$ cat config.mk
export PLATFORM = ihp-sg13g2
export DESIGN_NAME = fetch_pc_unit
export DESIGN_NICKNAME = d
export VERILOG_FILES = /design/src/rtl/fetch_pc_unit.sv
export SDC_FILE = /design/constraint.sdc
export NUM_CORES = 1
export LEC_CHECK = 0
export BUFFER_PORTS_ARGS = -buffer_cell sg13g2_buf_2
export CAP_MARGIN = 5
export CORE_MARGIN = 20
export CORE_UTILIZATION = 30
export CTS_CLUSTER_DIAMETER = 150
export CTS_CLUSTER_SIZE = 8
export DETAILED_ROUTE_END_ITERATION = 6
export GPL_TIMING_DRIVEN = 0
export SLEW_MARGIN = 20
export SYNTH_ARGS = -nofsm -noshare
export SYNTH_HDL_FRONTEND = slang
export SYNTH_SLANG_ARGS = --single-unit
$ cat constraint.sdc
create_clock -name clk -period 2.97 [get_ports clk]
set_input_delay 0.4455 -clock clk [delete_from_list [all_inputs] [get_ports clk]]
set_output_delay 0.4455 -clock clk [all_outputs]
set_load 0.01 [all_outputs]
$ cat src/rtl/fetch_pc_unit.sv
// Program counter and instruction fetch stage: fetches over a req/ack handshake,
// holds the word for decode, and steers the PC from jr/jump/branch on accept.
module fetch_pc_unit #(
    parameter logic [31:0] RESET_PC = 32'h0000_0000
) (
    input  logic        clk,
    input  logic        rst_n,
    output logic        imem_req,
    output logic [31:0] imem_addr,
    input  logic        imem_ack,
    input  logic [31:0] imem_rdata,
    output logic        instr_valid,
    output logic [31:0] instr,
    output logic [31:0] pc_out,
    output logic [31:0] pc_plus4,
    input  logic        instr_accept,
    input  logic        branch_taken,
    input  logic [15:0] branch_offset,
    input  logic        jump,
    input  logic [25:0] jump_target,
    input  logic        jr,
    input  logic [31:0] jr_addr,
    output logic [31:0] retired_count
);

    typedef enum logic [1:0] {
        ST_RESET = 2'd0,
        ST_FETCH = 2'd1,
        ST_HOLD  = 2'd2
    } state_t;

    state_t      state_q, state_d;
    logic [31:0] pc_q, pc_d;
    logic [31:0] instr_q, instr_d;
    logic [31:0] retired_q, retired_d;
    logic        ack_fire;
    logic        accept_fire;

    // Redirect priority: jr > jump > taken branch > fall-through.
    function automatic logic [31:0] calc_next_pc(
        input logic [31:0] pc4,
        input logic        jr_i,
        input logic [31:0] jr_addr_i,
        input logic        jump_i,
        input logic [25:0] target_i,
        input logic        br_i,
        input logic [15:0] offset_i
    );
        logic signed [31:0] disp;
        disp = {{14{offset_i[15]}}, offset_i, 2'b00};
        if (jr_i)
            calc_next_pc = jr_addr_i & 32'hFFFF_FFFC;
        else if (jump_i)
            calc_next_pc = {pc4[31:28], target_i, 2'b00};
        else if (br_i)
            calc_next_pc = pc4 + $unsigned(disp);
        else
            calc_next_pc = pc4;
    endfunction

    assign pc_plus4    = pc_q + 32'd4;
    assign ack_fire    = (state_q == ST_FETCH) && imem_ack;
    assign accept_fire = (state_q == ST_HOLD) && instr_accept;

    always_ff @(posedge clk or negedge rst_n) begin
        if (!rst_n) begin
            state_q   <= ST_RESET;
            pc_q      <= RESET_PC;
            instr_q   <= 32'h0000_0000;
            retired_q <= 32'h0000_0000;
        end else begin
            state_q   <= state_d;
            pc_q      <= pc_d;
            instr_q   <= instr_d;
            retired_q <= retired_d;
        end
    end

    always_comb begin
        state_d = state_q;
        case (state_q)
            ST_RESET: state_d = ST_FETCH;
            ST_FETCH: if (imem_ack) state_d = ST_HOLD;
            ST_HOLD:  if (instr_accept) state_d = ST_FETCH;
            default:  state_d = ST_RESET;
        endcase
    end

    always_comb begin
        pc_d      = pc_q;
        instr_d   = instr_q;
        retired_d = retired_q;
        if (ack_fire)
            instr_d = imem_rdata;
        if (accept_fire) begin
            pc_d      = calc_next_pc(pc_plus4, jr, jr_addr, jump, jump_target,
                                     branch_taken, branch_offset);
            retired_d = retired_q + 32'd1;
        end
    end

    always_comb begin
        imem_req    = (state_q == ST_FETCH);
        instr_valid = (state_q == ST_HOLD);
    end

    assign imem_addr     = pc_q;
    assign pc_out        = pc_q;
    assign instr         = instr_q;
    assign retired_count = retired_q;

endmodule

==> results of run 1 <==
-- layout by cell type (no fill, tap or decap), types with 24 or more instances in the layout --
cell type	instances
inv_1	58
o21ai_1	74
a21oi_1	50
xnor2_1	71
nand3_1	27
nand2_1	79
nor2_1	61
buf_1	142
buf_2	268
nor3_1	26
xor2_1	24
mux2_1	37
dfrbpq_1	92
-- metal layers --
layer	GRT usage (%)	vias to the layer above
Metal3	14.7	224
Metal2	21.0	3495
Metal4	0.171	0
Metal5	0	-
Metal1	-	3744
-- sequential cells by signal, indices dropped and copies added, names as in the netlist --
signal,count
state_q,2
instr,32
retired_count,32
imem_addr,30
-- cell usage after synthesis, types with 4 or more instances --
library cell	n
xor2_1	24
and3_1	5
and4_1	8
nand2b_1	17
a21oi_1	50
a21o_1	16
nand3b_1	10
mux2_1	37
nor4_2	10
a22oi_1	10
nand3_1	27
buf_4	4
nand2_1	81
dfrbpq_1	96
nor4_1	9
buf_1	80
o21ai_1	74
or4_1	6
nor2_1	61
a221oi_1	21
or2_1	11
buf_2	8
and2_1	16
xnor2_1	71
nand4_1	15
inv_1	59
nor3_1	26
buf_8	9
-- repair_timing --
| item | 4_1_cts | 5_1_grt |
|---|---|---|
| pin swaps | 11 | 20 |
| setup buffers | 7 | 18 |
| resized for setup | 11 | 17 |
| gates cloned | 0 | 0 |
| endpoints found under the setup margin | 25 | 16 |
| hold endpoints to repair | 0 | 0 |
-- power breakdown --
part	switching, mW	internal, mW
clock network	0.413	0.806
logic	1.56	1.34
registers	0.253	2.34
total	2.22	4.49
-- kinds of logic (layout without fill, tap and decap cells) --
family | after synthesis | count (layout) | synth area share (%)
xor+xnor | 95 | 95 | 10.8
mux | 37 | 37 | 5.25
other cells | 1 | 6 | 0.0567
simple gates | 317 | 317 | 23.2
buf+inv | 161 | 506 | 10.1
compound gates | 173 | 173 | 13.8
flops | 96 | 96 | 36.8
-- metrics by stage --
| step | utilization (%) | cells |
|---|---|---|
| 4_1_cts | 39.6 | 1213 |
| 2_1_floorplan | - | 885 |
| 6_report | 40.1 | 1230 |
| 3_5_place_dp | 37.6 | 1190 |
| 5_1_grt | 40.1 | 1230 |
| 3_3_place_gp | 36.7 | 1141 |
-- worst paths after layout --
kind / start / to / slack (ps) / depth (start not counted)
max: imem_addr[2]$_DFFE_PN0P_ / imem_addr[27]$_DFFE_PN0P_ / 60 / 21
min: state_q[0]$_DFFE_PN0P_ / state_q[0]$_DFFE_PN0P_ / 270 / 1
max reg2reg: imem_addr[2]$_DFFE_PN0P_ / imem_addr[27]$_DFFE_PN0P_ / 60 / 21
min reg2reg: state_q[0]$_DFFE_PN0P_ / state_q[0]$_DFFE_PN0P_ / 270 / 1
max in group asynchronous: rst_n / retired_count[27]$_DFFE_PN0P_ / 1590 / 6
min in group asynchronous: rst_n / imem_addr[26]$_DFFE_PN0P_ / 560 / 2
-- cell type report --
| cell class | instances | area share (%) |
|---|---|---|
| Multi-Input combinational cell | 622 | 41.2 |
| Sequential cell | 96 | 28.5 |
| Timing Repair Buffer | 330 | 17.9 |
| Buffer | 100 | 5.73 |
| Clock buffer | 17 | 4.53 |
| Inverter | 59 | 1.95 |
| Tie cell | 6 | 0.263 |
==> reports/results.txt, run 1 <==
drt via density = 6.07
vias in the first global route = 7429
crit-path cells = buf_8 > buf_8 > and4_1 > buf_8 > buf_8 > a21oi_1 > or3_1 > a221oi_1 > nand4_1 > buf_2 > a221oi_1 > a221oi_1 > nor4_2 > buf_8 > buf_8 > or2_1 > buf_8 > nor3_1 > o21ai_1 > xor2_1 > a221oi_1
fmax = 344 MHz
Die H = 247 um
max-cap violation count = 0
# diodes = 0
failing checks = fanout limit
syn_area_per_cell = 14.5 um2
Initial Util = 31.0%
critical path class = reg2reg
largest stage delay on the critical path = 260 ps
Final period util = 98.0%
slowest stage cell, crit path = nor4_2
Worst Path Arrival = 3070 ps
CP Max Fanout = 8
Main synth FF type = dfrbpq_1
Yosys cell types = 37
CP Launch Type = register
pre-CTS setup slack = -506 ps
# fillers = 2657
final hold slack = 273 ps
Final nets = 1345
first-pass GRT wire length = 59200 um
DR WL Metal4 = 1670 um
Reg area = 4710 um2
Pins Over Slew Limit = 0
Synth Cell Area = 12800 um2
dpl cell area = 15500 um2
Total GRT Usage = 8.80%
hold buffer count at CTS = 0
Worst Slack Setup Final = 59.0 ps
Crit. End Element = register
Design Area, Final = 16500 um2
CP bufs+invs = 8
worst vdd ir = 8.61 mV
DR top layer = Metal4
Area Overhead vs Synth = 29.2%
vias = 7463
initial antenna violation count = 0
area leader, netlist = dfrbpq_1
top cell type's share of synthesized area = 36.8%
Hold Vio Cnt, Final = 0
die width = 247 um
outcome = finished with violations
post-DP HPWL = 34900 um
Setup Skew = 13.5 ps
Clock Latency Late Sink = 300 ps
YS warnings = 1
clk buf depth = 2
Syn Inst Count = 880
std cell rows = 53
TritonCTS Buffers = 17
WL Metal2 = 20900 um
Well Taps = 0
CTS tree = done
Slew Limit Headroom = 81.5%
sequential area share after synthesis = 36.8%
Clock transition at path regs = 30 ps
Congestion Overflow GR = 0
GPL Wtd Cong = 0.585
TritonRoute pass-1 iters = 5
Tot Pwr = 6.71 mW
WL/cell = 34.1 um
root buffer cell = buf_8
largest net degree at the start of global routing = 17
Fin Setup TNS = 0 ps
Finish-stage setup viols = 0
Routed Antenna Nets = 0
DRC Markers = 0
max-fanout violation count = 1
WL Metal3 = 19400 um
combined area of the multi-input logic cells = 6800 um2
HP Class = reg2reg
starting DRC count in detailed routing = 448
I/O pins = 275
share of cells above drive strength 1 = 27.2%
H-tree depth = 4
Core Box Area = 41300 um2
FF+latch count, synth = 96
cell family with most CP delay = compound AO/OA/AOI/OAI gates
most used cell, CP = buf_8
Leakage = 1630 nW
Worst Tran Pin Value = 465 ps
die area = 60800 um2
power per cell area = 406 nW/um2
TritonCTS Sinks = 96
DRT Wirelength = 42000 um
main area contributors after synthesis = dfrbpq_1, xnor2_1, mux2_1
Crit path required time = 3120 ps
Port Buffers = 256
min cycle time layout = 2910 ps
Note: power is estimated with default switching activity, not from simulation.
==> run 2: changes to the inputs <==
--- a/config.mk
+++ b/config.mk
@@ -7,12 +7,15 @@
 export LEC_CHECK = 0
 export BUFFER_PORTS_ARGS = -buffer_cell sg13g2_buf_2
 export CAP_MARGIN = 5
+export CELL_PAD_IN_SITES_DETAIL_PLACEMENT = 0
+export CELL_PAD_IN_SITES_GLOBAL_PLACEMENT = 1
 export CORE_MARGIN = 20
-export CORE_UTILIZATION = 30
+export CORE_UTILIZATION = 40
 export CTS_CLUSTER_DIAMETER = 150
 export CTS_CLUSTER_SIZE = 8
 export DETAILED_ROUTE_END_ITERATION = 6
 export GPL_TIMING_DRIVEN = 0
+export PLACE_DENSITY_LB_ADDON = 0.1
 export SLEW_MARGIN = 20
 export SYNTH_ARGS = -nofsm -noshare
 export SYNTH_HDL_FRONTEND = slang
==> run 2 against run 1 <==
Compared with the run above: the flow still finishes with violations (fanout limit); first-iteration DRC count is 31% lower; via count is 2.9% lower; clock skew is 0.59 ps lower; flip-flop and latch count stayed put; total power hardly changed; count of clock-buffer cells in the layout stayed put.
==> reports/results.txt, run 2 (synthesized netlist as in run 1, its figures left out) <==
first-pass GRT wire length = 56500 um (-4.6%)
Well Taps = 0 (unchanged)
CP Max Fanout = 8 (unchanged)
Port Buffers = 256 (unchanged)
worst vdd ir = 8.33 mV (-3.3%)
# diodes = 0 (unchanged)
TritonRoute pass-1 iters = 5 (unchanged)
Setup Skew = 12.9 ps (-0.591 ps)
unrepaired setup endpoints after global routing = true
Clk pwr share = 18.1% (about the same)
Metal4 Track Usage GR = 0.0368% (-0.13 points)
die area = 47900 um2 (-21%)
std cell rows = 46 (-13%)
starting DRC count in detailed routing = 311 (-31%)
failing checks = fanout limit
outcome = finished with violations
Power Internal = 4.53 mW (+0.96%)
TritonCTS Buffers = 17 (unchanged)
most common cell after layout, fill and taps aside = buf_2
commonest cells after routing, fill and taps aside = buf_2, buf_1, dfrbpq_1
DRC Markers = 0 (unchanged)
reg2reg path depth = 20 (-4.8%)
Finish-stage setup viols = 0 (unchanged)
initial antenna violation count = 0 (unchanged)
CTS tree = done
pre-CTS setup slack = -531 ps (-25.1 ps)
root buffer cell = buf_8
post-DP HPWL = 32500 um (-7.0%)
hold path depth = 1 (unchanged)
max-cap violation count = 0 (unchanged)
min cycle time layout = 2830 ps (-77.4 ps)
Metal2 track demand over resource = 25.5% (+4.4 points)
final core utilization = 53.6% (+14 points)
Core Box Area = 31000 um2 (-25%)
DR WL Metal4 = 1040 um (-38%)
share of cells above drive strength 1 = 27.3% (+0.096 points)
Crit. End Element = register
most used routing layer = Metal2
Hold Vio Cnt, Final = 0 (unchanged)
vias = 7245 (-2.9%)
R2R Path Start = imem_addr[2]$_DFFE_PN0P_
Slew Limit Headroom = 82.5% (+0.98 points)
Worst Min Path Start = retired_count[31]$_DFFE_PN0P_
largest net degree at the start of global routing = 17 (unchanged)
WL Metal3 = 18800 um (-3.5%)
Tot Pwr = 6.72 mW (about the same)
WL Metal2 = 19700 um (-5.6%)
Routed Antenna Nets = 0 (unchanged)
Logic pwr share = 43.3% (about the same)
switching part of the total power = 32.5% (-0.58 points)
CP Launch Type = register
Congestion Overflow GR = 0 (unchanged)
H-tree depth = 4 (unchanged)
GPL Wtd Cong = 0.620 (+6.0%)
vias in the first global route = 7373 (-0.75%)
Final nets = 1348 (+0.22%)
Worst Path Arrival = 3020 ps (-50 ps)
clk buf depth = 2 (unchanged)
Total GRT Usage = 10.6% (+1.8 points)
Clock transition at path regs = 30 ps (about the same)
Worst Tran Pin Value = 440 ps (-24.6 ps)
Metal3 GRT Util = 17.9% (+3.2 points)
critical path class = reg2reg
Worst Slack Setup Final = 136 ps (+77.4 ps)
Initial Util = 41.2% (+10 points)
Critical path origin = imem_addr[2]$_DFFE_PN0P_
HP Class = reg2reg
die width = 219 um (-11%)
max-fanout violation count = 1 (unchanged)
DRT Wirelength = 39500 um (-5.9%)
fmax = 353 MHz (+2.7%)
sw power = 2.18 mW (-1.7%)
power per cell area = 404 nW/um2 (-0.64%)
Seq pwr share = 38.5% (about the same)
Crit path required time = 3150 ps (+30 ps)
TritonCTS Sinks = 96 (unchanged)
WL/cell = 32.1 um (-6.1%)
Leakage = 996 nW (-39%)
Area Overhead vs Synth = 30.1%
I/O pins = 275 (unchanged)
Die H = 219 um (-11%)
drt via density = 5.88 (-3.2%)
Pins Over Slew Limit = 0 (unchanged)
Clock Latency Late Sink = 300 ps (about the same)
Final period util = 95.4% (-2.6 points)
run 2: cell types whose count changed in the layout (fill, tap and decap cells not counted), moves of 2 or more:
cell and change:
buf_1 +2, buf_16 +3, buf_2 +2, buf_4 -3
run 2: path summary, 6_finish.rpt:
path | end | slack, ps
min in group asynchronous | imem_addr[19]$_DFFE_PN0P_ | 490
max in group asynchronous | instr[5]$_DFFE_PN0P_ | 1730
worst min register to register | retired_count[31]$_DFFE_PN0P_ | 270
worst max register to register | imem_addr[29]$_DFFE_PN0P_ | 140
worst max-delay path | imem_addr[29]$_DFFE_PN0P_ | 140
worst min-delay path | retired_count[31]$_DFFE_PN0P_ | 270
run 2: timing repair:
action,4_1_cts,5_1_grt
setup buffers,9,21
hold buffers,0,0
pin swaps,10,16
setup endpoints to repair,24,16
gates resized for setup,13,20
endpoints found under the hold margin,0,0
run 2: critical path: stages, from the launching register on:
cell      delay (ps)
dfrbpq_2         220
buf_8             90
buf_8             80
and4_1           170
buf_8            100
buf_16            70
and4_1           170
xor2_1           190
inv_1            160
a221oi_1         210
a221oi_1         170
nor4_2           270
buf_8            150
buf_16            70
or2_1             80
buf_8             90
buf_1             70
nor3_1            40
o21ai_1          110
mux2_1           190
nand3_1           40
run 2: power by group through the flow:
stage	registers [mW]	clock network (mW)	logic, mW
floorplan	2.62	0	1.57
global placement	2.59	0	2.73
detailed placement	2.61	0	2.77
CTS	2.58	1.24	2.83
global route	2.63	1.29	3.17
finish	2.59	1.22	2.91
run 2: final cells by class:
| class | count | area [um2] |
|---|---|---|
| Buffer | 99 | 940 |
| Clock buffer | 17 | 749 |
| Fill cell | 1841 | 14400 |
| Inverter | 59 | 321 |
| Multi-Input combinational cell | 622 | 6820 |
| Sequential cell | 96 | 4710 |
| Tie cell | 6 | 43.5 |
| Timing Repair Buffer | 334 | 3060 |
run 2: per-stage QoR:
step	setup TNS (ps)	instances	area, um2	hold WS, ps
floorplan	0	885	12800	251
global placement	-1670	1141	15200	268
detailed placement	-6460	1190	15500	270
CTS	0	1216	16400	279
global route	-82.8	1233	16600	291
finish	0	1233	16600	275
run 2: per-layer routing:
metal | part of all wire [%] | vias up
Metal1 | - | 3752
Metal2 | 50 | 3350
Metal3 | 47 | 141
Metal4 | 2.6 | 2
Metal5 | 0.053 | -
==> run 3: changes to the inputs <==
==> constraint.sdc (replaced) <==
create_clock -name clk -period 2.97 [get_ports clk]
set_input_delay 0.7425 -clock clk [delete_from_list [all_inputs] [get_ports clk]]
set_output_delay 0.7425 -clock clk [all_outputs]
set_load 0.01 [all_outputs]
==> run 3 against run 2 <==
Compared with the run above: largest power group unchanged; the flow finishes with violations (fanout limit, setup timing); wire length up 0.17%; worst hold slack hardly changed; via count increased by 0.54%; fmax decreased by 5.5%; die area is the same; critical path depth did not move; flip-flop and latch count is the same; combinational power is essentially flat; global-route usage hardly changed; clock power barely moved; clock skew is 0.82 ps lower; cell count rose by 1.5%.
==> reports/results.txt, run 3 (synthesized netlist as in run 1, its figures left out) <==
Hold Vio Cnt, Final = 0 (unchanged)
unrepaired setup endpoints after global routing = true
Port Buffers = 256 (unchanged)
initial antenna violation count = 0 (unchanged)
# diodes = 0 (unchanged)
CP bufs+invs = 7 (-2)
Final nets = 1367 (+1.4%)
Die H = 219 um (unchanged)
TritonCTS Sinks = 96 (unchanged)
failing checks = fanout limit, setup timing
HP Class = reg2reg
fmax = 334 MHz (-5.5%)
H-tree depth = 4 (unchanged)
CP Max Fanout = 8 (unchanged)
vias = 7284 (+0.54%)
Final period util = 101% (+5.5 points)
Worst Slack Setup Final = -27.2 ps (-164 ps)
outcome = finished with violations
Clock Latency Late Sink = 300 ps (about the same)
Setup Skew = 12.1 ps (-0.823 ps)
Worst Tran Pin Value = 420 ps (-20.3 ps)
die width = 219 um (unchanged)
max-cap violation count = 0 (unchanged)
post-DP HPWL = 32500 um (unchanged)
Finish-stage setup viols = 3 (+3)
Crit. End Element = register
final core utilization = 54.2% (+0.56 points)
sw power = 2.20 mW (+0.91%)
vias in the first global route = 7387 (+0.19%)
Power Internal = 4.54 mW (+0.14%)
Worst Path Arrival = 3150 ps (+130 ps)
dpl cell area = 15500 um2 (unchanged)
Area Overhead vs Synth = 31.5%
commonest cells after routing, fill and taps aside = buf_2, buf_1, dfrbpq_1
clk buf depth = 2 (unchanged)
crit-path cells = buf_16 > nor4_2 > buf_1 > a221oi_1 > a21oi_1 > nand3_1 > and4_1 > buf_4 > or3_1 > a221oi_1 > nor4_2 > buf_8 > buf_16 > or2_1 > buf_8 > buf_1 > nor4_2 > o21ai_1 > xor2_1 > a221oi_1
power per cell area = 401 nW/um2 (-0.64%)
hold buffer count at CTS = 0 (unchanged)
root buffer cell = buf_8
Initial Util = 41.2% (unchanged)
switching part of the total power = 32.7% (+0.17 points)
DRT Wirelength = 39600 um (+0.17%)
drt via density = 5.82 (-0.99%)
die area = 47900 um2 (unchanged)
I/O pins = 275 (unchanged)
WL/cell = 31.6 um (-1.3%)
worst vdd ir = 8.90 mV (+6.9%)
TritonRoute pass-1 iters = 4 (-1)
CP Launch Type = input port
slowest stage cell, crit path = nor4_2
most common cell after layout, fill and taps aside = buf_2
Slew Limit Headroom = 83.3% (+0.81 points)
first-pass GRT wire length = 56500 um (+0.16%)
CTS tree = done
Seq pwr share = 38.3% (-0.2 points)
Congestion Overflow GR = 0 (unchanged)
max-fanout violation count = 1 (unchanged)
DRC Markers = 0 (unchanged)
Routed Antenna Nets = 0 (unchanged)
share of cells above drive strength 1 = 27.7% (+0.47 points)
starting DRC count in detailed routing = 330 (+6.1%)
Logic pwr share = 43.6% (+0.3 points)
Design Area, Final = 16800 um2 (+1.0%)
Total GRT Usage = 10.7% (+0.012 points)
# fillers = 1842 (+0.054%)
largest net degree at the start of global routing = 17 (unchanged)
Crit path required time = 3130 ps (-20 ps)
Clock transition at path regs = 30 ps (about the same)
largest stage delay on the critical path = 230 ps (-40 ps)
Pins Over Slew Limit = 0 (unchanged)
min cycle time layout = 3000 ps (+164 ps)
Clk pwr share = 18.1% (about the same)
cell family with most CP delay = simple AND/OR/NAND/NOR gates
Core Box Area = 31000 um2 (unchanged)
std cell rows = 46 (unchanged)
Well Taps = 0 (unchanged)
Leakage = 984 nW (-1.2%)
critical path class = in2reg
TritonCTS Buffers = 17 (unchanged)
GPL Wtd Cong = 0.620 (unchanged)
run 3: cell count changes in the layout (fill, tap and decap cells not counted), sizes merged:
cell	delta
buf	+19
run 3: per-stage QoR:
stage	hold WS [ps]	setup TNS, ps	power (mW)	instances	setup slack [ps]
after floorplan	251	0	4.19	885	106
after global placement	268	-7020	5.33	1141	-483
after detailed placement	270	-10030	5.37	1190	-660
after CTS	279	0	6.67	1220	19.7
after global routing	291	-1370	7.11	1252	-187
final	275	-54.8	6.74	1252	-27.2
run 3: final timing paths:
| path | start | endpoint | slack, ps | depth (start not counted) |
|---|---|---|---|---|
| worst max register to register | imem_addr[3]$_DFFE_PN0P_ | imem_addr[22]$_DFFE_PN0P_ | 60 | 21 |
| max in group asynchronous | rst_n | instr[5]$_DFFE_PN0P_ | 1430 | 5 |
| worst max-delay path | branch_offset[0] | imem_addr[22]$_DFFE_PN0P_ | -30 | 20 |
| min in group asynchronous | rst_n | imem_addr[19]$_DFFE_PN0P_ | 790 | 2 |
| worst min register to register | retired_count[31]$_DFFE_PN0P_ | retired_count[31]$_DFFE_PN0P_ | 280 | 1 |
| worst min-delay path | retired_count[31]$_DFFE_PN0P_ | retired_count[31]$_DFFE_PN0P_ | 280 | 1 |
run 3: power groups by stage:
stage | clock network (mW) | registers, mW | logic, mW
floorplan | 0 | 2.62 | 1.57
global route | 1.29 | 2.63 | 3.20
global placement | 0 | 2.59 | 2.73
finish | 1.22 | 2.58 | 2.94
detailed placement | 0 | 2.61 | 2.77
CTS | 1.24 | 2.58 | 2.84
run 3: metal layers:
metal	global-route usage, %	wire length, um	vias up
Metal2	25.5	19800	3374
Metal5	0	0	-
Metal1	-	-	3785
Metal3	17.9	18800	125
Metal4	0.0368	1050	0
run 3: repair_timing:
item	CTS	global route
gates resized for setup	15	26
setup buffers	14	32
setup endpoints to repair	33	22
pin swaps	14	35
run 3: final cells by class:
cell class / instances / area, um2 / share of cell area (%)
plain buffers: 101 / 994 / 5.91
multi-input cells: 622 / 6870 / 40.9
clock buffers: 17 / 749 / 4.46
tie cells: 6 / 43.5 / 0.259
inverters: 59 / 325 / 1.93
repair buffers: 351 / 3120 / 18.6
flip-flops and latches: 96 / 4710 / 28.0
